**src/rtl/arb_weight_tracker_pkg.sv**
```systemverilog
// ---------------------------------------------------------------------------
// arb_weight_tracker_pkg
// Shared definitions for the weighted round-robin tracking stage:
//   ARB_WEIGHT_W    - default width of one packed weight slice / grant counter
//   arb_state_e     - handshake FSM encoding (IDLE / BUSY)
//   arb_eff_weight  - effective-weight rule: a programmed weight of 0 counts
//                     as 1, so every requester gets at least one grant a round
// ---------------------------------------------------------------------------
package arb_weight_tracker_pkg;

  localparam int unsigned ARB_WEIGHT_W = 3;

  typedef enum logic {
    IDLE = 1'b0,
    BUSY = 1'b1
  } arb_state_e;

  // Operates on a 32-bit container so callers of any slice width can use it;
  // the caller truncates the result back to its own width.
  function automatic logic [31:0] arb_eff_weight(input logic [31:0] w);
    return (w == 32'd0) ? 32'd1 : w;
  endfunction

endpackage

```
**src/rtl/arb_weight_counter.sv**
```systemverilog
// ---------------------------------------------------------------------------
// arb_weight_counter
// Per-requester grant counter plus "weight used up" flag.
// Ports:
//   clk, rst          - clock, asynchronous active-high reset
//   inc_i             - an accepted grant for this requester (handshake cycle)
//   clr_i             - round clear; wins over inc_i
//   eff_w_i           - effective weight (never 0)
//   completed_o       - registered completed flag
//   completed_next_o  - flag value this handshake would produce before any
//                       round clear; the top uses it to decide the clear
// ---------------------------------------------------------------------------
module arb_weight_counter #(
  parameter int unsigned P_WEIGHT_W = 3
) (
  input  logic                  clk,
  input  logic                  rst,
  input  logic                  inc_i,
  input  logic                  clr_i,
  input  logic [P_WEIGHT_W-1:0] eff_w_i,
  output logic                  completed_o,
  output logic                  completed_next_o
);

  logic [P_WEIGHT_W-1:0] cnt_q, cnt_d;
  logic                  completed_q, completed_d;
  logic [P_WEIGHT_W:0]   cnt_inc;
  logic                  reach;

  // One extra bit so the compare cannot be fooled by a wrap.
  assign cnt_inc = {1'b0, cnt_q} + (P_WEIGHT_W + 1)'(1);
  // ">=" rather than "==" so a weight lowered mid-round completes on the
  // very next accepted grant instead of counting past it.
  assign reach   = (cnt_inc >= {1'b0, eff_w_i});

  // A completed requester granted again (exception grant) keeps its flag.
  assign completed_next_o = completed_q | (inc_i & reach);
  assign completed_o      = completed_q;

  always_comb begin
    cnt_d       = cnt_q;
    completed_d = completed_q;
    if (clr_i) begin
      cnt_d       = '0;
      completed_d = 1'b0;
    end else if (inc_i && !completed_q) begin
      // Counting stops at completion, so the stored value never exceeds the
      // effective weight and the dropped carry bit is always zero here.
      cnt_d       = cnt_inc[P_WEIGHT_W-1:0];
      completed_d = reach;
    end
  end

  always_ff @(posedge clk or posedge rst) begin
    if (rst) begin
      cnt_q       <= '0;
      completed_q <= 1'b0;
    end else begin
      cnt_q       <= cnt_d;
      completed_q <= completed_d;
    end
  end

endmodule

```
**src/rtl/arb_weight_tracker.sv**
```systemverilog
// ---------------------------------------------------------------------------
// arb_weight_tracker
// Registers the granter's one-hot grant into a valid/ready handshake toward
// the channel mux, counts accepted grants per requester and feeds the
// per-requester "weight used up" flags back to the granter. A new round
// opens when no still-requesting requester has weight left.
// Ports:
//   clk, rst                  - clock, asynchronous active-high reset
//   request                   - raw request vector (same as the granter's)
//   prior_grant               - one-hot or zero combinational grant
//   weight                    - packed weights, requester i at [i*W +: W]
//   grant_ready               - downstream accepts the current grant
//   grant_valid               - registered grant is valid
//   grant                     - registered one-hot grant
//   request_weight_completed  - per-requester weight used up this round
// ---------------------------------------------------------------------------
module arb_weight_tracker
  import arb_weight_tracker_pkg::*;
#(
  parameter int unsigned P_REQUESTER_NUM = 3,
  parameter int unsigned P_WEIGHT_W      = ARB_WEIGHT_W
) (
  input  logic                                 clk,
  input  logic                                 rst,
  input  logic [P_REQUESTER_NUM-1:0]            request,
  input  logic [P_REQUESTER_NUM-1:0]            prior_grant,
  input  logic [P_REQUESTER_NUM*P_WEIGHT_W-1:0] weight,
  input  logic                                 grant_ready,
  output logic                                 grant_valid,
  output logic [P_REQUESTER_NUM-1:0]            grant,
  output logic [P_REQUESTER_NUM-1:0]            request_weight_completed
);

  arb_state_e                 state_q, state_d;
  logic [P_REQUESTER_NUM-1:0] grant_q, grant_d;
  logic [P_REQUESTER_NUM-1:0] pg_lowest;
  logic [P_REQUESTER_NUM-1:0] inc;
  logic [P_REQUESTER_NUM-1:0] completed;
  logic [P_REQUESTER_NUM-1:0] completed_next;
  logic                       handshake;
  logic                       round_clr;

  // Isolate the lowest set bit so a malformed multi-hot grant still latches
  // a single requester.
  assign pg_lowest = prior_grant & ((~prior_grant) + P_REQUESTER_NUM'(1));

  assign handshake = (state_q == BUSY) && grant_ready;
  assign inc       = grant_q & {P_REQUESTER_NUM{handshake}};

  // Clear when every requester still asking has used its weight, counting
  // the grant being accepted right now.
  assign round_clr = handshake && ((request & ~completed_next) == '0);

  always_comb begin
    state_d = state_q;
    grant_d = grant_q;
    unique case (state_q)
      IDLE: begin
        if (|prior_grant) begin
          state_d = BUSY;
          grant_d = pg_lowest;
        end
      end
      BUSY: begin
        // Returning to IDLE for one cycle lets the granter see the updated
        // completed flags before it is sampled again.
        if (grant_ready) begin
          state_d = IDLE;
          grant_d = '0;
        end
      end
    endcase
  end

  always_ff @(posedge clk or posedge rst) begin
    if (rst) begin
      state_q <= IDLE;
      grant_q <= '0;
    end else begin
      state_q <= state_d;
      grant_q <= grant_d;
    end
  end

  for (genvar gi = 0; gi < P_REQUESTER_NUM; gi++) begin : g_cnt
    logic [P_WEIGHT_W-1:0] eff_w;

    assign eff_w = P_WEIGHT_W'(arb_eff_weight(32'(weight[gi*P_WEIGHT_W +: P_WEIGHT_W])));

    arb_weight_counter #(
      .P_WEIGHT_W (P_WEIGHT_W)
    ) u_cnt (
      .clk              (clk),
      .rst              (rst),
      .inc_i            (inc[gi]),
      .clr_i            (round_clr),
      .eff_w_i          (eff_w),
      .completed_o      (completed[gi]),
      .completed_next_o (completed_next[gi])
    );
  end

  assign grant_valid              = (state_q == BUSY);
  assign grant                    = grant_q;
  assign request_weight_completed = completed;

endmodule

```
**config.mk**
```make
export PLATFORM = ihp-sg13g2
export DESIGN_NAME = arb_weight_tracker
export DESIGN_NICKNAME = d
export VERILOG_FILES = /design/src/rtl/arb_weight_tracker_pkg.sv /design/src/rtl/arb_weight_counter.sv /design/src/rtl/arb_weight_tracker.sv
export SDC_FILE = /design/constraint.sdc
export NUM_CORES = 1
export LEC_CHECK = 0
export BUFFER_PORTS_ARGS = -buffer_cell sg13g2_buf_4
export CAP_MARGIN = 30
export CORE_AREA = 20 20 83 86
export CTS_BUF_LIST = sg13g2_buf_8
export DETAILED_ROUTE_END_ITERATION = 10
export DIE_AREA = 0 0 103 106
export GPL_ROUTABILITY_DRIVEN = 0
export SETUP_SLACK_MARGIN = 0.5
export SLEW_MARGIN = 20
export SYNTH_ARGS = -nofsm -noshare
export SYNTH_HDL_FRONTEND = slang
export SYNTH_SLANG_ARGS = --single-unit
```
**constraint.sdc**
```tcl
create_clock -name clk -period 1.5 [get_ports clk]
set_clock_uncertainty 0.2 [all_clocks]
set_input_delay 0.3 -clock clk [delete_from_list [all_inputs] [get_ports clk]]
set_output_delay 0.3 -clock clk [all_outputs]
set_load 0.03 [all_outputs]
```
**ihp-sg13g2_excerpts/config.mk**
```make
# Some lines of ihp-sg13g2/config.mk
# A value set with ?= is a default, which the design's own settings replace.
export DONT_USE_CELLS += \
sg13g2_lgcp_1 \
sg13g2_sighold \
sg13g2_slgcp_1 \
sg13g2_dfrbp_2
export IO_PLACER_V ?= Metal2
export IO_PLACER_H ?= Metal3
export MIN_ROUTING_LAYER    ?= Metal2
export MAX_ROUTING_LAYER    ?= Metal5
```
**ihp-sg13g2_excerpts/tech.lef**
```lef
# Some lines of ihp-sg13g2/lef/sg13g2_tech.lef
LAYER Metal2
  TYPE ROUTING ;
  DIRECTION VERTICAL ;
  PITCH 0.48 ;
  WIDTH 0.20 ;
END Metal2
LAYER Metal3
  TYPE ROUTING ;
  DIRECTION HORIZONTAL ;
  PITCH 0.42 ;
  WIDTH 0.20 ;
END Metal3
LAYER Metal4
  TYPE ROUTING ;
  DIRECTION VERTICAL ;
  PITCH 0.48 ;
  WIDTH 0.20 ;
END Metal4
LAYER Metal5
  TYPE ROUTING ;
  DIRECTION HORIZONTAL ;
  PITCH 0.42 ;
  WIDTH 0.20 ;
END Metal5
# Some lines of ihp-sg13g2/lef/sg13g2_stdcell.lef
SITE CoreSite
  CLASS CORE ;
  SIZE 0.48 BY 3.78 ;
END CoreSite
```
**ihp-sg13g2_excerpts/setRC.tcl**
```tcl
# Some lines of ihp-sg13g2/setRC.tcl
# Resistance in kohm and capacitance in pF, per um of wire. Final timing uses extracted values instead.
set_layer_rc -layer Metal2 -resistance 2.53519E-03 -capacitance 1.69121E-04
set_layer_rc -layer Metal3 -resistance 1.54329E-03 -capacitance 1.82832E-04
set_layer_rc -layer Metal4 -resistance 6.31424E-04 -capacitance 1.66454E-04
set_layer_rc -layer Metal5 -resistance 6.84051E-04 -capacitance 8.57431E-05
set_wire_rc -signal -resistance 2.07259E-03 -capacitance 1.73072E-04
set_wire_rc -clock -resistance 2.48603E-03 -capacitance 1.44812E-04
```
**ihp-sg13g2_excerpts/cells.lib**
```liberty
/* Parts of the Liberty data used for synthesis and timing (excerpt, values as in the source). It
   holds, for a selection of cell families, the type with the most instances after synthesis of run
   1. Some cells of the worst setup path after layout of run 1 are included. Some of that path's
   arcs have their delay table, with only the index points near the path's slews and loads. Where
   several tables fit an arc's edges, the slowest sets its delay; tables that set no delay on this
   path are left out. Other cells, attributes and tables are omitted. */
/* ihp-sg13g2/lib/sg13g2_stdcell_typ_1p20V_25C.lib */
library (sg13g2_stdcell_typ_1p20V_25C) {
  delay_model : table_lookup;
  capacitive_load_unit (1,pf);
  leakage_power_unit : "1pW";
  time_unit : "1ns";
  voltage_unit : "1V";
  nom_temperature : 25;
  nom_voltage : 1.2;
  operating_conditions (sg13g2_stdcell_typ_1p20V_25C) {
    process : 1;
    temperature : 25;
    voltage : 1.2;
  }
  lu_table_template (TIMING_DELAY_7x7ds1) {
    variable_1 : input_net_transition;
    variable_2 : total_output_net_capacitance;
  }
  cell (sg13g2_a21oi_1) {
    area : 9.072;
    cell_leakage_power : 114.477;
    pin (Y) {
      direction : "output";
      function : "!((A1*A2)+B1)";
      max_capacitance : 0.3;
    }
    pin (A1) {
      direction : "input";
      capacitance : 0.00301392;
    }
    pin (A2) {
      direction : "input";
      capacitance : 0.00304949;
    }
    pin (B1) {
      direction : "input";
      capacitance : 0.00287829;
    }
  }
  cell (sg13g2_a221oi_1) {
    area : 14.5152;
    pin (Y) {
      direction : "output";
      function : "!((A1*A2)+(B1*B2)+C1)";
      max_capacitance : 0.3;
      timing () {
        related_pin : "C1";
        timing_sense : negative_unate;
        timing_type : combinational;
        when : "(!A1 * !A2 * B1 * !B2)";
        cell_rise (TIMING_DELAY_7x7ds1) {
          index_1 ("0.0186, 0.0966, 0.174");
          index_2 ("0.001, 0.0234");
          values ( \
            "0.0608354, 0.227885", \
            "0.0892334, 0.26018", \
            "0.109292, 0.292247" \
          );
        }
      }
    }
    pin (A1) {
      direction : "input";
      capacitance : 0.00296655;
    }
    pin (A2) {
      direction : "input";
      capacitance : 0.00300247;
    }
    pin (B1) {
      direction : "input";
      capacitance : 0.00292453;
    }
    pin (B2) {
      direction : "input";
      capacitance : 0.00302059;
    }
    pin (C1) {
      direction : "input";
      capacitance : 0.0028559;
    }
  }
  cell (sg13g2_a22oi_1) {
    area : 10.8486;
    pin (Y) {
      direction : "output";
      function : "!((A1*A2)+(B1*B2))";
      max_capacitance : 0.3;
      timing () {
        related_pin : "B1";
        timing_sense : negative_unate;
        timing_type : combinational;
        when : "(A1 * !A2)";
        cell_fall (TIMING_DELAY_7x7ds1) {
          index_1 ("0.0186, 0.0966, 0.174");
          index_2 ("0.001, 0.0234");
          values ( \
            "0.0392895, 0.132523", \
            "0.0650739, 0.169775", \
            "0.0807496, 0.201356" \
          );
        }
      }
    }
    pin (A1) {
      direction : "input";
      capacitance : 0.00310361;
    }
    pin (A2) {
      direction : "input";
      capacitance : 0.00309569;
    }
    pin (B1) {
      direction : "input";
      capacitance : 0.00303787;
    }
    pin (B2) {
      direction : "input";
      capacitance : 0.00301539;
    }
  }
  cell (sg13g2_buf_4) {
    area : 14.5152;
    pin (X) {
      direction : "output";
      function : "A";
      max_capacitance : 1.2;
      timing () {
        related_pin : "A";
        timing_sense : positive_unate;
        timing_type : combinational;
        cell_rise (TIMING_DELAY_7x7ds1) {
          index_1 ("0.0966, 0.174, 0.3294, 0.6408");
          index_2 ("0.001, 0.0936");
          values ( \
            "0.112562, 0.189354", \
            "0.142069, 0.221334", \
            "0.186016, 0.270647", \
            "0.250398, 0.343617" \
          );
        }
        cell_fall (TIMING_DELAY_7x7ds1) {
          index_1 ("0.0186, 0.0966");
          index_2 ("0.001, 0.0936");
          values ( \
            "0.0624446, 0.126646", \
            "0.0998451, 0.165055" \
          );
        }
      }
    }
    pin (A) {
      direction : "input";
      capacitance : 0.00370215;
    }
  }
  cell (sg13g2_dfrbpq_1) {
    area : 48.9888;
    cell_leakage_power : 510.516;
    pin (Q) {
      direction : "output";
      function : "IQ";
      max_capacitance : 0.3;
    }
    pin (CLK) {
      direction : "input";
      capacitance : 0.00276968;
    }
    pin (D) {
      direction : "input";
      capacitance : 0.00141962;
    }
    pin (RESET_B) {
      direction : "input";
      capacitance : 0.00508666;
    }
    ff (IQ,IQN) {
      clear : "RESET_B'";
      clocked_on : "CLK";
      next_state : "D";
    }
  }
  cell (sg13g2_nand2b_1) {
    area : 9.072;
    pin (Y) {
      direction : "output";
      function : "!(!A_N*B)";
      max_capacitance : 0.3;
      timing () {
        related_pin : "A_N";
        timing_sense : positive_unate;
        timing_type : combinational;
        cell_fall (TIMING_DELAY_7x7ds1) {
          index_1 ("0.0186, 0.0966");
          index_2 ("0.001, 0.0234");
          values ( \
            "0.0626503, 0.158686", \
            "0.0948581, 0.191487" \
          );
        }
      }
    }
    pin (A_N) {
      direction : "input";
      capacitance : 0.00224218;
    }
    pin (B) {
      direction : "input";
      capacitance : 0.00302537;
    }
  }
  cell (sg13g2_nor2_1) {
    area : 7.2576;
    cell_leakage_power : 82.9235;
    pin (Y) {
      direction : "output";
      function : "!(A+B)";
      max_capacitance : 0.3;
      timing () {
        related_pin : "B";
        timing_sense : negative_unate;
        timing_type : combinational;
        cell_fall (TIMING_DELAY_7x7ds1) {
          index_1 ("0.0186, 0.0966, 0.174");
          index_2 ("0.001, 0.0234");
          values ( \
            "0.0219387, 0.0737406", \
            "0.0431965, 0.119781", \
            "0.0545436, 0.154157" \
          );
        }
      }
    }
    pin (A) {
      direction : "input";
      capacitance : 0.00304068;
    }
    pin (B) {
      direction : "input";
      capacitance : 0.00291906;
    }
  }
  cell (sg13g2_nor2b_2) {
    area : 12.7008;
    pin (Y) {
      direction : "output";
      function : "!(A+!B_N)";
      max_capacitance : 0.6;
      timing () {
        related_pin : "B_N";
        timing_sense : positive_unate;
        timing_type : combinational;
        cell_fall (TIMING_DELAY_7x7ds1) {
          index_1 ("0.0186, 0.0966");
          index_2 ("0.001, 0.0468");
          values ( \
            "0.0700496, 0.129777", \
            "0.10684, 0.167617" \
          );
        }
      }
    }
    pin (A) {
      direction : "input";
      capacitance : 0.00567165;
    }
    pin (B_N) {
      direction : "input";
      capacitance : 0.00268047;
    }
  }
}
```
-- Use of the excerpt's cells after synthesis of run 1
- instances and area (library cell ; number ; area of all instances (sq um)):
    nor2_1 ; 19 ; 137.9
    dfrbpq_1 ; 16 ; 783.8
    a21oi_1 ; 12 ; 108.9
    nand2b_1 ; 8 ; 72.6
    a22oi_1 ; 2 ; 21.7
    a221oi_1 ; 1 ; 14.5
    buf_4 ; 1 ; 14.5
    types not in the excerpt (13) ; 46 ; 435.5
    total ; 105 ; 1589.3

-- Slew, load and delay along the final worst setup path of run 1
Extracted parasitics: loads include the wires, and delays are computed at the effective capacitance, not at the whole load.
- path type: input-to-reg
- input arrival: 0.3000 ns
- arc by arc (library cell ; timing arc ; transitions ; input wire delay (ns) ; slew at the input (ns) ; fanout ; output load (pF) ; cell delay (ns) ; output arrival (ns)):
    buf_4 ; A -> X ; fall -> fall ; 0.0001 ; 0.0001 ; 1 ; 0.0027 ; 0.0548 ; 0.3548
    nand2b_1 ; A_N -> Y ; fall -> fall ; 0.0000 ; 0.0170 ; 2 ; 0.0071 ; 0.0881 ; 0.4429
    nor2b_2 ; B_N -> Y ; fall -> fall ; 0.0000 ; 0.0556 ; 1 ; 0.0042 ; 0.0917 ; 0.5346
    a22oi_1 ; B1 -> Y ; fall -> rise ; 0.0000 ; 0.0274 ; 2 ; 0.0086 ; 0.1053 ; 0.6400
    a22oi_1 ; B1 -> Y ; rise -> fall ; 0.0001 ; 0.1080 ; 2 ; 0.0098 ; 0.1095 ; 0.7496
    a221oi_1 ; C1 -> Y ; fall -> rise ; 0.0002 ; 0.0870 ; 2 ; 0.0091 ; 0.1476 ; 0.8973
    buf_4 ; A -> X ; rise -> rise ; 0.0001 ; 0.1762 ; 7 ; 0.0425 ; 0.1780 ; 1.0754
    nor2_1 ; B -> Y ; rise -> fall ; 0.0005 ; 0.0621 ; 1 ; 0.0040 ; 0.0425 ; 1.1184
- arrival time: 1.1184 ns
- data required time: 1.3197 ns
- path slack: 0.2012 ns

==> flow_metrics.env, run 1 <==
export IMPL_status="complete, no violations"
export IMPL_rsz0062_at_grt="true"
export IMPL_grt_total_usage_pct=4.460
export IMPL_antenna_cells=0
export IMPL_clk_pin_slew_ps=30
export IMPL_dp_cells=131
export IMPL_finalCritPeriodShare_pct=86.58
export IMPL_drt_metal2_wl_um=1877
export IMPL_rows=16
export IMPL_yosysTopAreaCellShare_pct=49.32
export IMPL_hold_violations=0
export IMPL_rrSetupSlack_ps=220
export IMPL_multi_input_area_um2=814.7
export IMPL_fmax_ghz=0.7700
export IMPL_synthCells=105
export IMPL_seqCellArea_um2=796.5
export IMPL_maxCapViolations=0
export IMPL_r2r_start="grant_valid"
export IMPL_syn_nets=123
export IMPL_stdcell_count=149
export IMPL_fin_crit_ps=1299
export IMPL_r2r_end="g_cnt[0].u_cnt.cnt_q[2]"
export IMPL_hold_slack_ps=131.9
export IMPL_final_max_slew_violation_count=0
export IMPL_dieArea_mm2=0.01092
export IMPL_avgRoutedWirePerCell_um=22.20
export IMPL_metal4_length_um=84
export IMPL_yosysSeqAreaShare_pct=49.32
export IMPL_root_buffer="buf_8"
export IMPL_nFillCells=206
export IMPL_grt_pass1_vias=821
export IMPL_worstPathMaxFanout=7
export IMPL_dr_pass1_iters=4
export IMPL_antenna_found_initial=0
export IMPL_worstSetupEndpoint="g_cnt[0].u_cnt.cnt_q[2]"
export IMPL_leakage_nw=107.2
export IMPL_tightest_slew_ps=186.5
export IMPL_utilization_pct=62.16
export IMPL_cts_tree="built"
export IMPL_die_w_um=103
export IMPL_drcViolationCount=0
export IMPL_syn_area_mm2=0.001589
export IMPL_viasPerCell=5.389
export IMPL_final_common_cell="buf_4"
export IMPL_setup_tns_ps=0
export IMPL_drt_total_wl_um=3308
export IMPL_path_class="in -> reg"
export IMPL_detail_route_iter0_violations=46
export IMPL_cp_startpoint="weight[0]"
export IMPL_overflow=0
export IMPL_clk_insertion_delay_late_ps=140
export IMPL_power_mw=1.525
export IMPL_drv_fanout=0
export IMPL_crit_path_start_kind="input port"
export IMPL_ys_warn_count=1
export IMPL_cts_hold_buf=0
export IMPL_synth_area_per_cell_um2=15.14
export IMPL_cts_sinks=16
export IMPL_wl_metal3_um=1346
export IMPL_topRoutingLayerUsed="Metal4"
export IMPL_end_kind="flop"
export IMPL_io_buffers=24
export IMPL_max_slew_margin_rel_pct=92.56
export IMPL_dp_hpwl_um=2420
export IMPL_die_h_um=106
export IMPL_ys_types=20
export IMPL_design_core_area_mm2=0.003774
export IMPL_power_density_mw_per_mm2=650.1
export IMPL_worst_r2r_cell_count=7
export IMPL_nWellTaps=0
export IMPL_min_path_type="in -> reg"
export IMPL_required_ps=1320
export IMPL_nets=166
export IMPL_io_pins=25
export IMPL_initial_core_util_pct=42.12
export IMPL_crit_arrival_ps=1120
export IMPL_drive_above_1_share_pct=40.94
export IMPL_cts_made_buffers=5
export IMPL_yosys_area_top_type="dfrbpq_1"
export IMPL_synth_seq_cells=16
export IMPL_synth_area_leaders="dfrbpq_1 49%, nor2_1 8.7%, a21oi_1 6.8%, nand2b_1 4.6%, xor2_1 4.6%"
export IMPL_final_cell_mix="19 x buf_4, 14 x nor2_1, 11 x buf_8, 10 x buf_1, 9 x dfrbpq_1"
export IMPL_vias=803
export IMPL_setup_violations=0
export IMPL_antenna_left=0
export IMPL_ctsLongestPathBuffers=2
export IMPL_grt_pass1_wl_um=5133
export IMPL_ir_drop_v=0.006879
export IMPL_grt_max_degree=8
export IMPL_syn_to_final_growth_pct=47.60
export IMPL_cts_htree_levels=2
==> final cells by class <==
cell class,instances,share of cell area (%)
multi-input combinational,80,34.73
clock buffer,5,5.027
timing repair buffer,40,24.36
inverter,5,1.237
sequential,16,33.95
clock inverter,3,0.6961
==> per-stage QoR <==
step	instance area, um^2	worst slack (ps)
floorplan	1608	223.4
global placement	1967	59.71
detailed placement	1967	18.43
CTS	2183	214.0
global route	2346	154.4
finish	2346	201.2
==> report_power, final <==
part,switching (mW),internal (mW),total (mW)
clock,0.124,0.251,0.375
sequential,0.0739,0.738,0.812
combinational,0.144,0.194,0.338
==> what timing repair did <==
item	in CTS	in global routing
gates resized for setup	9	25
pin swaps	10	9
setup buffers	4	6
setup endpoints to repair	12	20
gates cloned	0	0
==> Yosys cell counts, drive strengths merged <==
cell     n
inv      5
buf      4
nor3     2
and2     1
nor2    19
xnor2    4
nand2    9
nand3    4
a221oi   1
a22oi    2
a21oi   12
a21o     1
dfrbpq  16
xor2     5
nand2b   8
or2      1
nor2b    6
o21ai    5
==> state kept, by name (all words and copies together), names as in the netlist <==
name and flops:
g_cnt.u_cnt.completed_o 3, grant 3, grant_valid 1, g_cnt.u_cnt.cnt_q 9
==> how the worst min path moves through the flow <==
| stage | depth (start not counted) | slack (ps) | endpoint | startpoint |
|---|---|---|---|---|
| after floorplan | 2 | 80 | g_cnt[0].u_cnt.completed_o | g_cnt[0].u_cnt.completed_o |
| after global placement | 2 | 110 | grant[2] | grant[2] |
| after global routing | 3 | 140 | grant[2] | prior_grant[2] |
| after detailed placement | 1 | 110 | grant[0] | grant_valid |
| after CTS | 2 | 120 | grant[2] | grant[2] |
| final | 3 | 130 | grant[2] | prior_grant[2] |
==> layer usage <==
layer | track usage [%] | vias to the layer above
Metal2 | 12.00 | 349
Metal4 | 0 | 0
Metal3 | 6.649 | 12
Metal5 | 0 | -
Metal1 | - | 442
==> worst max-delay path: stages <==
cell and delay, ps:
buf_4 50, nand2b_1 90, nor2b_2 90, a22oi_1 110, a22oi_1 110, a221oi_1 150, buf_4 180, nor2_1 40
==> logic make-up (layout without fill, tap and decap cells) <==
family	Yosys count	count (layout)	share of synthesized area, %
compound gates	21	21	12.78
buf+inv	9	53	3.996
xor+xnor	9	9	8.220
simple gates	50	50	25.69
flops	16	16	49.32
Power figures use the tool's default switching activity.
==> run 2: changes to the inputs <==
--- a/config.mk
+++ b/config.mk
@@ -12,8 +12,10 @@
 export DETAILED_ROUTE_END_ITERATION = 10
 export DIE_AREA = 0 0 103 106
 export GPL_ROUTABILITY_DRIVEN = 0
+export PLACE_DENSITY = 0.68
 export SETUP_SLACK_MARGIN = 0.5
 export SLEW_MARGIN = 20
 export SYNTH_ARGS = -nofsm -noshare
 export SYNTH_HDL_FRONTEND = slang
+export SYNTH_HIERARCHICAL = 1
 export SYNTH_SLANG_ARGS = --single-unit
==> run 2 against run 1 <==
The flow now finishes with violations (negative setup slack). Total power up 11%. Worst setup slack worse by 200 ps. Combinational power up 39%. Clock-buffer cell count unchanged. Cell area up 16%. Sequential power up 4.7%. Synthesized cell count up 16%. Via count up 26%. Routed wire length up 19%. First-iteration DRC count up 22%. Sequential share of layout area down 4.9 points. Clock power about the same. Critical path type unchanged. Largest power group unchanged. Highest routed layer unchanged.
==> flow_metrics.env, run 2 <==
export IMPL_rsz0062_at_grt="true"
export IMPL_fin_crit_ps=1502
export IMPL_metal4_length_um=128
export IMPL_crit_arrival_ps=1320
export IMPL_synthCells=122
export IMPL_tightest_slew_ps=192.9
export IMPL_worst_r2r_cell_count=9
export IMPL_antenna_found_initial=0
export IMPL_final_cell_mix="27 x o21ai_1, 25 x buf_1, 18 x buf_8, 17 x inv_1, 12 x dfrbpq_1"
export IMPL_cp_startpoint="weight[0]"
export IMPL_switchingPower_mw=0.4206
export IMPL_synth_area_leaders="dfrbpq_1 46%, o21ai_1 14%, inv_1 5.4%, xnor2_1 5.1%, nor2b_1 4.8%"
export IMPL_finalCritPeriodShare_pct=100.1
export IMPL_root_buffer="buf_8"
export IMPL_clk_insertion_delay_late_ps=140
export IMPL_grt_pass1_vias=1034
export IMPL_rrSetupSlack_ps=50
export IMPL_rows=16
export IMPL_utilization_pct=72.26
export IMPL_die_w_um=103
export IMPL_comb_power_share_pct=27.7
export IMPL_multi_input_area_um2=880.0
export IMPL_maxCapViolations=0
export IMPL_syn_nets=140
export IMPL_die_h_um=106
export IMPL_r2r_end="g_cnt[2].u_cnt/completed_o"
export IMPL_worst_slack_ps=-1.786
export IMPL_grt_total_usage_pct=5.366
export IMPL_drive_above_1_share_pct=30.27
export IMPL_io_pins=25
export IMPL_initial_core_util_pct=45.53
export IMPL_seqPwrFrac_pct=50.1
export IMPL_yosysMostFrequentCell="o21ai_1"
export IMPL_dr_pass1_iters=4
export IMPL_min_path_type="reg -> reg"
export IMPL_wl_metal3_um=1652
export IMPL_nWellTaps=0
export IMPL_ys_types=16
export IMPL_crit_chain="buf_16 > inv_8 > o21ai_1 > nand2b_1 > o21ai_1 > a21oi_2 > o21ai_1 > inv_1 > a221oi_1 > buf_2 > nor2b_2 > o21ai_1 > o21ai_1"
export IMPL_ctsLongestPathBuffers=2
export IMPL_failed_checks="negative setup slack"
export IMPL_io_buffers=24
export IMPL_drcViolationCount=0
export IMPL_slowest_stage="a221oi_1"
export IMPL_yosysTopAreaCellShare_pct=45.62
export IMPL_ir_drop_v=0.007837
export IMPL_cpMostUsedCell="o21ai_1"
export IMPL_p_sw_share_pct=24.77
export IMPL_leakage_nw=93.54
export IMPL_power_density_mw_per_mm2=622.6
export IMPL_drt_metal2_wl_um=2156
export IMPL_detail_route_iter0_violations=56
export IMPL_nFillCells=161
export IMPL_nets=202
export IMPL_synth_flop_cell="dfrbpq_1"
export IMPL_design_core_area_mm2=0.003774
export IMPL_hold_violations=0
export IMPL_seqCellArea_um2=791.1
export IMPL_hold_depth=2
export IMPL_syn_area_mm2=0.001718
export IMPL_yosys_area_top_type="dfrbpq_1"
export IMPL_required_ps=1320
export IMPL_setup_violations=1
export IMPL_status="complete, but fails checks"
export IMPL_drt_total_wl_um=3937
export IMPL_path_class="in -> reg"
export IMPL_cts_made_buffers=5
export IMPL_viasPerCell=5.476
export IMPL_power_mw=1.698
export IMPL_cts_sinks=16
export IMPL_drv_fanout=0
export IMPL_overflow=0
export IMPL_ys_top_cells_by_count="27 x o21ai_1, 17 x inv_1, 16 x dfrbpq_1"
export IMPL_final_max_slew_violation_count=0
export IMPL_grt_max_degree=7
export IMPL_cts_htree_levels=2
export IMPL_clk_pin_slew_ps=20
export IMPL_final_common_cell="o21ai_1"
export IMPL_largest_register_ffs=9
export IMPL_max_slew_margin_rel_pct=92.31
export IMPL_ys_warn_count=6
export IMPL_crit_path_start_kind="input port"
export IMPL_dp_hpwl_um=2919
export IMPL_end_kind="flop"
export IMPL_syn_to_final_growth_pct=58.71
export IMPL_yosysSeqAreaShare_pct=45.62
export IMPL_stdcell_count=185
export IMPL_antenna_left=0
export IMPL_antenna_cells=0
export IMPL_fmax_ghz=0.6659
export IMPL_synth_seq_cells=16
export IMPL_dieArea_mm2=0.01092
export IMPL_regMostFlops="g_cnt.u_cnt/cnt_q"
export IMPL_grt_pass1_wl_um=6220
export IMPL_topRoutingLayerUsed="Metal4"
export IMPL_vias=1013
export IMPL_dp_cells=173
export IMPL_synth_area_per_cell_um2=14.08
export IMPL_r2r_start="g_cnt[1].u_cnt/cnt_q[0]"
export IMPL_cpPeakStageDelay_ps=210
export IMPL_avgRoutedWirePerCell_um=21.28
export IMPL_worstSetupEndpoint="g_cnt[2].u_cnt/completed_o"
export IMPL_intPower_mw=1.277
export IMPL_clkPwrFrac_pct=22.2
export IMPL_worstPathMaxFanout=4
export IMPL_cts_tree="built"
[run 2: cell types whose count changed after synthesis, moves of 3 or more]
cell	delta
a21oi_1	-8
nor2b_2	+4
inv_1	+12
nor2b_1	+3
nor2_1	-8
and2_1	+3
buf_1	-3
o21ai_1	+22
[run 2: metrics by stage]
| stage | TNS, ps | area (um^2) | worst slack [ps] | hold WS (ps) |
|---|---|---|---|---|
| after global routing | -943.1 | 2727 | -110.7 | 138.4 |
| after floorplan | -1716 | 1733 | -229.1 | 115.4 |
| after detailed placement | -1960 | 2283 | -188.9 | 114.6 |
| after global placement | -1556 | 2283 | -157.1 | 101.2 |
| final | -1.786 | 2727 | -1.786 | 119.7 |
| after CTS | 0 | 2596 | 23.25 | 120.3 |
[run 2: area by class of cell]
class,instances,share of cell area (%)
Multi-Input combinational cell,89,32.27
Timing Repair Buffer,55,29.54
Sequential cell,16,29.01
Clock buffer,5,4.325
Inverter,17,4.258
Clock inverter,3,0.5988
[run 2: how the worst min path moves through the flow]
stage,from,to
after floorplan,g_cnt[0].u_cnt/cnt_q[2],g_cnt[0].u_cnt/cnt_q[2]
after global placement,grant[1],grant[1]
after detailed placement,grant[1],grant[1]
after CTS,grant[1],grant[1]
after global routing,grant[1],grant[1]
final,grant[0],grant[0]
[run 2: layer usage]
layer   global-route usage (%)  vias to the layer above
Metal5                       0                        -
Metal4                       0                        0
Metal3                   7.933                       26
Metal2                   14.53                      456
Metal1                       -                      531
[run 2: power by group through the flow]
stage | registers, mW | logic (mW) | clock network (mW)
after floorplan | 0.853 | 0.193 | 0
after global placement | 0.834 | 0.363 | 0
after detailed placement | 0.839 | 0.368 | 0
after CTS | 0.843 | 0.434 | 0.384
after global routing | 0.862 | 0.512 | 0.408
final | 0.850 | 0.471 | 0.378
[run 2: cells by family (layout without fill, tap and decap cells)]
family	count (synthesis)	after routing	synth area share, %
AND/OR/NAND/NOR	48	48	24.18
buffers and inverters	17	80	5.385
AO/OA/AOI/OAI	32	32	17.21
flip-flops	16	16	45.62
XOR/XNOR	9	9	7.603
[run 2: critical path: cells and delay by family]
family	cells	cell delay, ps
compound gates	7	610
simple gates	2	120
buf+inv	4	280
[run 2: repair_timing]
item / 4_1_cts / 5_1_grt
resized for setup: 22 / 17
pin swaps: 9 / 5
endpoints found under the setup margin: 16 / 17
setup buffers: 3 / 1
hold buffers: 0 / 0
==> run 3: changes to the inputs <==
--- a/config.mk
+++ b/config.mk
@@ -5,14 +5,14 @@
 export SDC_FILE = /design/constraint.sdc
 export NUM_CORES = 1
 export LEC_CHECK = 0
+export ABC_AREA = 1
 export BUFFER_PORTS_ARGS = -buffer_cell sg13g2_buf_4
 export CAP_MARGIN = 30
-export CORE_AREA = 20 20 83 86
-export CTS_BUF_LIST = sg13g2_buf_8
+export CORE_AREA = 17 17 80 83
 export DETAILED_ROUTE_END_ITERATION = 10
-export DIE_AREA = 0 0 103 106
+export DIE_AREA = 0 0 97 100
 export GPL_ROUTABILITY_DRIVEN = 0
-export PLACE_DENSITY = 0.68
+export PLACE_DENSITY = 0.72
 export SETUP_SLACK_MARGIN = 0.5
 export SLEW_MARGIN = 20
 export SYNTH_ARGS = -nofsm -noshare
==> run 3 against run 2 <==
The run now ends clean. Non-clock buffer count fell by 9. Worst setup slack improved by 72 ps. Total power rose by 5.9%. Sequential power rose by 8.0%. Critical path type is now reg -> reg.
==> flow_metrics.env, run 3 <==
export IMPL_status="complete, no violations"
export IMPL_worst_r2r_cell_count=11
export IMPL_dieArea_mm2=0.009700
export IMPL_dr_pass1_iters=4
export IMPL_cts_sinks=16
export IMPL_crit_path_start_kind="flop"
export IMPL_nWellTaps=0
export IMPL_rrSetupSlack_ps=70
export IMPL_synth_seq_cells=16
export IMPL_ys_warn_count=6
export IMPL_cts_made_buffers=5
export IMPL_synth_area_per_cell_um2=13.08
export IMPL_cpPeakStageDelay_ps=230
export IMPL_maxCapViolations=0
export IMPL_synth_flop_cell="dfrbpq_1"
export IMPL_syn_nets=160
export IMPL_design_core_area_mm2=0.003774
export IMPL_power_density_mw_per_mm2=690.8
export IMPL_antenna_found_initial=0
export IMPL_rsz0062_at_grt="true"
export IMPL_cts_tree="built"
export IMPL_grt_pass1_wl_um=5745
export IMPL_die_w_um=97
export IMPL_nets=213
export IMPL_die_h_um=100
export IMPL_io_pins=25
export IMPL_worstPathMaxFanout=5
export IMPL_drv_fanout=0
export IMPL_cp_depth=11
export IMPL_worstSetupEndpoint="g_cnt[0].u_cnt/cnt_q[1]"
export IMPL_leakage_nw=93.27
export IMPL_fmax_ghz=0.6992
export IMPL_setup_violations=0
export IMPL_tightest_slew_ps=185.4
export IMPL_ys_top_cells_by_count="28 x nand2_1, 23 x inv_1, 16 x dfrbpq_1"
export IMPL_yosys_area_top_type="dfrbpq_1"
export IMPL_final_common_cell="nand2_1"
export IMPL_slowest_stage="dfrbpq_2"
export IMPL_vias=1034
export IMPL_post_dp_cell_area_mm2=0.002308
export IMPL_final_max_slew_violation_count=0
export IMPL_finalCritPeriodShare_pct=95.34
export IMPL_largest_register_ffs=9
export IMPL_path_class="reg -> reg"
export IMPL_avgRoutedWirePerCell_um=19.46
export IMPL_ys_types=18
export IMPL_worst_slack_ps=69.85
export IMPL_yosysMostFrequentCell="nand2_1"
export IMPL_root_buffer="buf_2"
export IMPL_intPower_mw=1.256
export IMPL_min_path_type="in -> reg"
export IMPL_stdcell_count=193
export IMPL_antenna_left=0
export IMPL_r2r_end="g_cnt[0].u_cnt/cnt_q[1]"
export IMPL_synthCells=142
export IMPL_ir_drop_v=0.007500
export IMPL_clkPwrFrac_pct=9.0
export IMPL_p_sw_share_pct=30.17
export IMPL_regMostFlops="g_cnt.u_cnt/cnt_q"
export IMPL_initial_core_util_pct=49.23
export IMPL_critPathTopFamily="simple AND/OR/NAND/NOR gates"
export IMPL_yosysTopAreaCellShare_pct=42.19
export IMPL_setup_tns_ps=0
export IMPL_hold_violations=0
export IMPL_hold_depth=2
export IMPL_dpl_worst_slack_ps=-124.8
export IMPL_ctsLongestPathBuffers=2
export IMPL_cts_htree_levels=2
export IMPL_path_buf_inv=2
export IMPL_grt_pass1_vias=1033
export IMPL_io_buffers=24
export IMPL_r2r_start="g_cnt[0].u_cnt/cnt_q[0]"
export IMPL_dp_cells=178
export IMPL_viasPerCell=5.358
export IMPL_clk_insertion_delay_late_ps=180
export IMPL_end_kind="flop"
export IMPL_fin_area_mm2=0.002604
export IMPL_seqPwrFrac_pct=51.0
export IMPL_required_ps=1350
export IMPL_switchingPower_mw=0.5426
export IMPL_syn_to_final_growth_pct=40.14
export IMPL_crit_chain="nand2_2 > nand3_1 > nand3_1 > nand2_1 > nand2_1 > nand2_1 > nor2b_1 > nor4_2 > buf_2 > buf_2 > a221oi_1"
export IMPL_detail_route_iter0_violations=71
export IMPL_cts_hold_buf=0
export IMPL_cp_startpoint="g_cnt[0].u_cnt/cnt_q[0]"
export IMPL_hold_slack_ps=87.44
export IMPL_fin_crit_ps=1430
export IMPL_cpMostUsedCell="nand2_1"
export IMPL_crit_arrival_ps=1280
export IMPL_final_cell_mix="28 x nand2_1, 18 x inv_1, 18 x buf_4, 16 x buf_1, 13 x nand3_1"
export IMPL_dp_hpwl_um=2758
export IMPL_grt_total_usage_pct=5.605
export IMPL_grt_max_degree=6
export IMPL_syn_area_mm2=0.001858
export IMPL_yosysSeqAreaShare_pct=42.19
export IMPL_overflow=0
export IMPL_antenna_cells=0
export IMPL_drt_total_wl_um=3755
export IMPL_synth_area_leaders="dfrbpq_1 42%, nand2_1 11%, inv_1 6.7%, nand3_1 6.3%, nand2_2 5.3%"
export IMPL_comb_power_share_pct=40.0
export IMPL_max_slew_margin_rel_pct=92.60
export IMPL_drcViolationCount=0
export IMPL_rows=16
export IMPL_clk_pin_slew_ps=50
export IMPL_drive_above_1_share_pct=40.41
==> run 3: cell types whose count changed after synthesis, moves of 4 or more <==
| cell | previous run | this run |
|---|---|---|
| o21ai_1 | 27 | 4 |
| inv_2 | 0 | 7 |
| nor3_1 | 2 | 9 |
| nor2b_2 | 4 | 0 |
| nand3_1 | 3 | 13 |
| nand2_2 | 0 | 9 |
| nor2_1 | 11 | 3 |
| inv_1 | 17 | 23 |
| a21oi_1 | 4 | 9 |
| nand2_1 | 9 | 28 |
==> run 3: what timing repair did <==
action,in CTS,in global routing
setup buffers,3,7
pin swaps,7,5
endpoints found under the setup margin,19,19
gates resized for setup,21,10
==> run 3: layer usage <==
layer / wire length (um) / track usage [%] / vias up
Metal4: 70 / 0 / 0
Metal1: - / - / 562
Metal5: 0 / 0 / -
Metal2: 2151 / 14.28 / 456
Metal3: 1534 / 8.925 / 16
==> run 3: worst min path at each step <==
| stage | startpoint | end | slack [ps] |
|---|---|---|---|
| 2_1_floorplan | g_cnt[0].u_cnt/cnt_q[2] | g_cnt[0].u_cnt/cnt_q[2] | 80 |
| 3_3_place_gp | g_cnt[1].u_cnt/cnt_q[2] | g_cnt[1].u_cnt/cnt_q[2] | 90 |
| 3_5_place_dp | g_cnt[0].u_cnt/cnt_q[2] | g_cnt[0].u_cnt/cnt_q[2] | 90 |
| 4_1_cts | grant_ready | grant_valid | 80 |
| 5_1_grt | grant_ready | grant_valid | 60 |
| 6_report | grant_ready | grant_valid | 90 |
==> run 3: through the flow <==
stage	util, %	total power, mW
2_1_floorplan	-	1.242
3_3_place_gp	61.15	1.434
3_5_place_dp	61.15	1.453
4_1_cts	65.00	1.683
5_1_grt	68.99	1.906
6_report	68.99	1.799
==> run 3: cell families (layout without fill, tap and decap cells) <==
group                  after synthesis  count (layout)  synth area share (%)
XOR/XNOR                             3               3                 2.344
AO/OA/AOI/OAI                       16              16                 8.691
flip-flops                          16              16                 42.19
buffers and inverters               30              81                 9.473
AND/OR/NAND/NOR                     77              77                 37.30
==> run 3: layout make-up <==
class                   count  area, um^2
clock buffers               5       45.36
multi-input cells          96       932.6
fillers                   192        1170
repair buffers             46       624.2
flip-flops and latches     16       805.6
inverters                  30       196.0
==> run 3: power groups by stage <==
| stage | Combinational [mW] | Clock (mW) | Sequential, mW |
|---|---|---|---|
| 6_report | 0.719 | 0.162 | 0.918 |
| 2_1_floorplan | 0.311 | 0 | 0.931 |
| 3_5_place_dp | 0.555 | 0 | 0.897 |
| 3_3_place_gp | 0.543 | 0 | 0.891 |
| 5_1_grt | 0.783 | 0.190 | 0.933 |
| 4_1_cts | 0.610 | 0.165 | 0.907 |
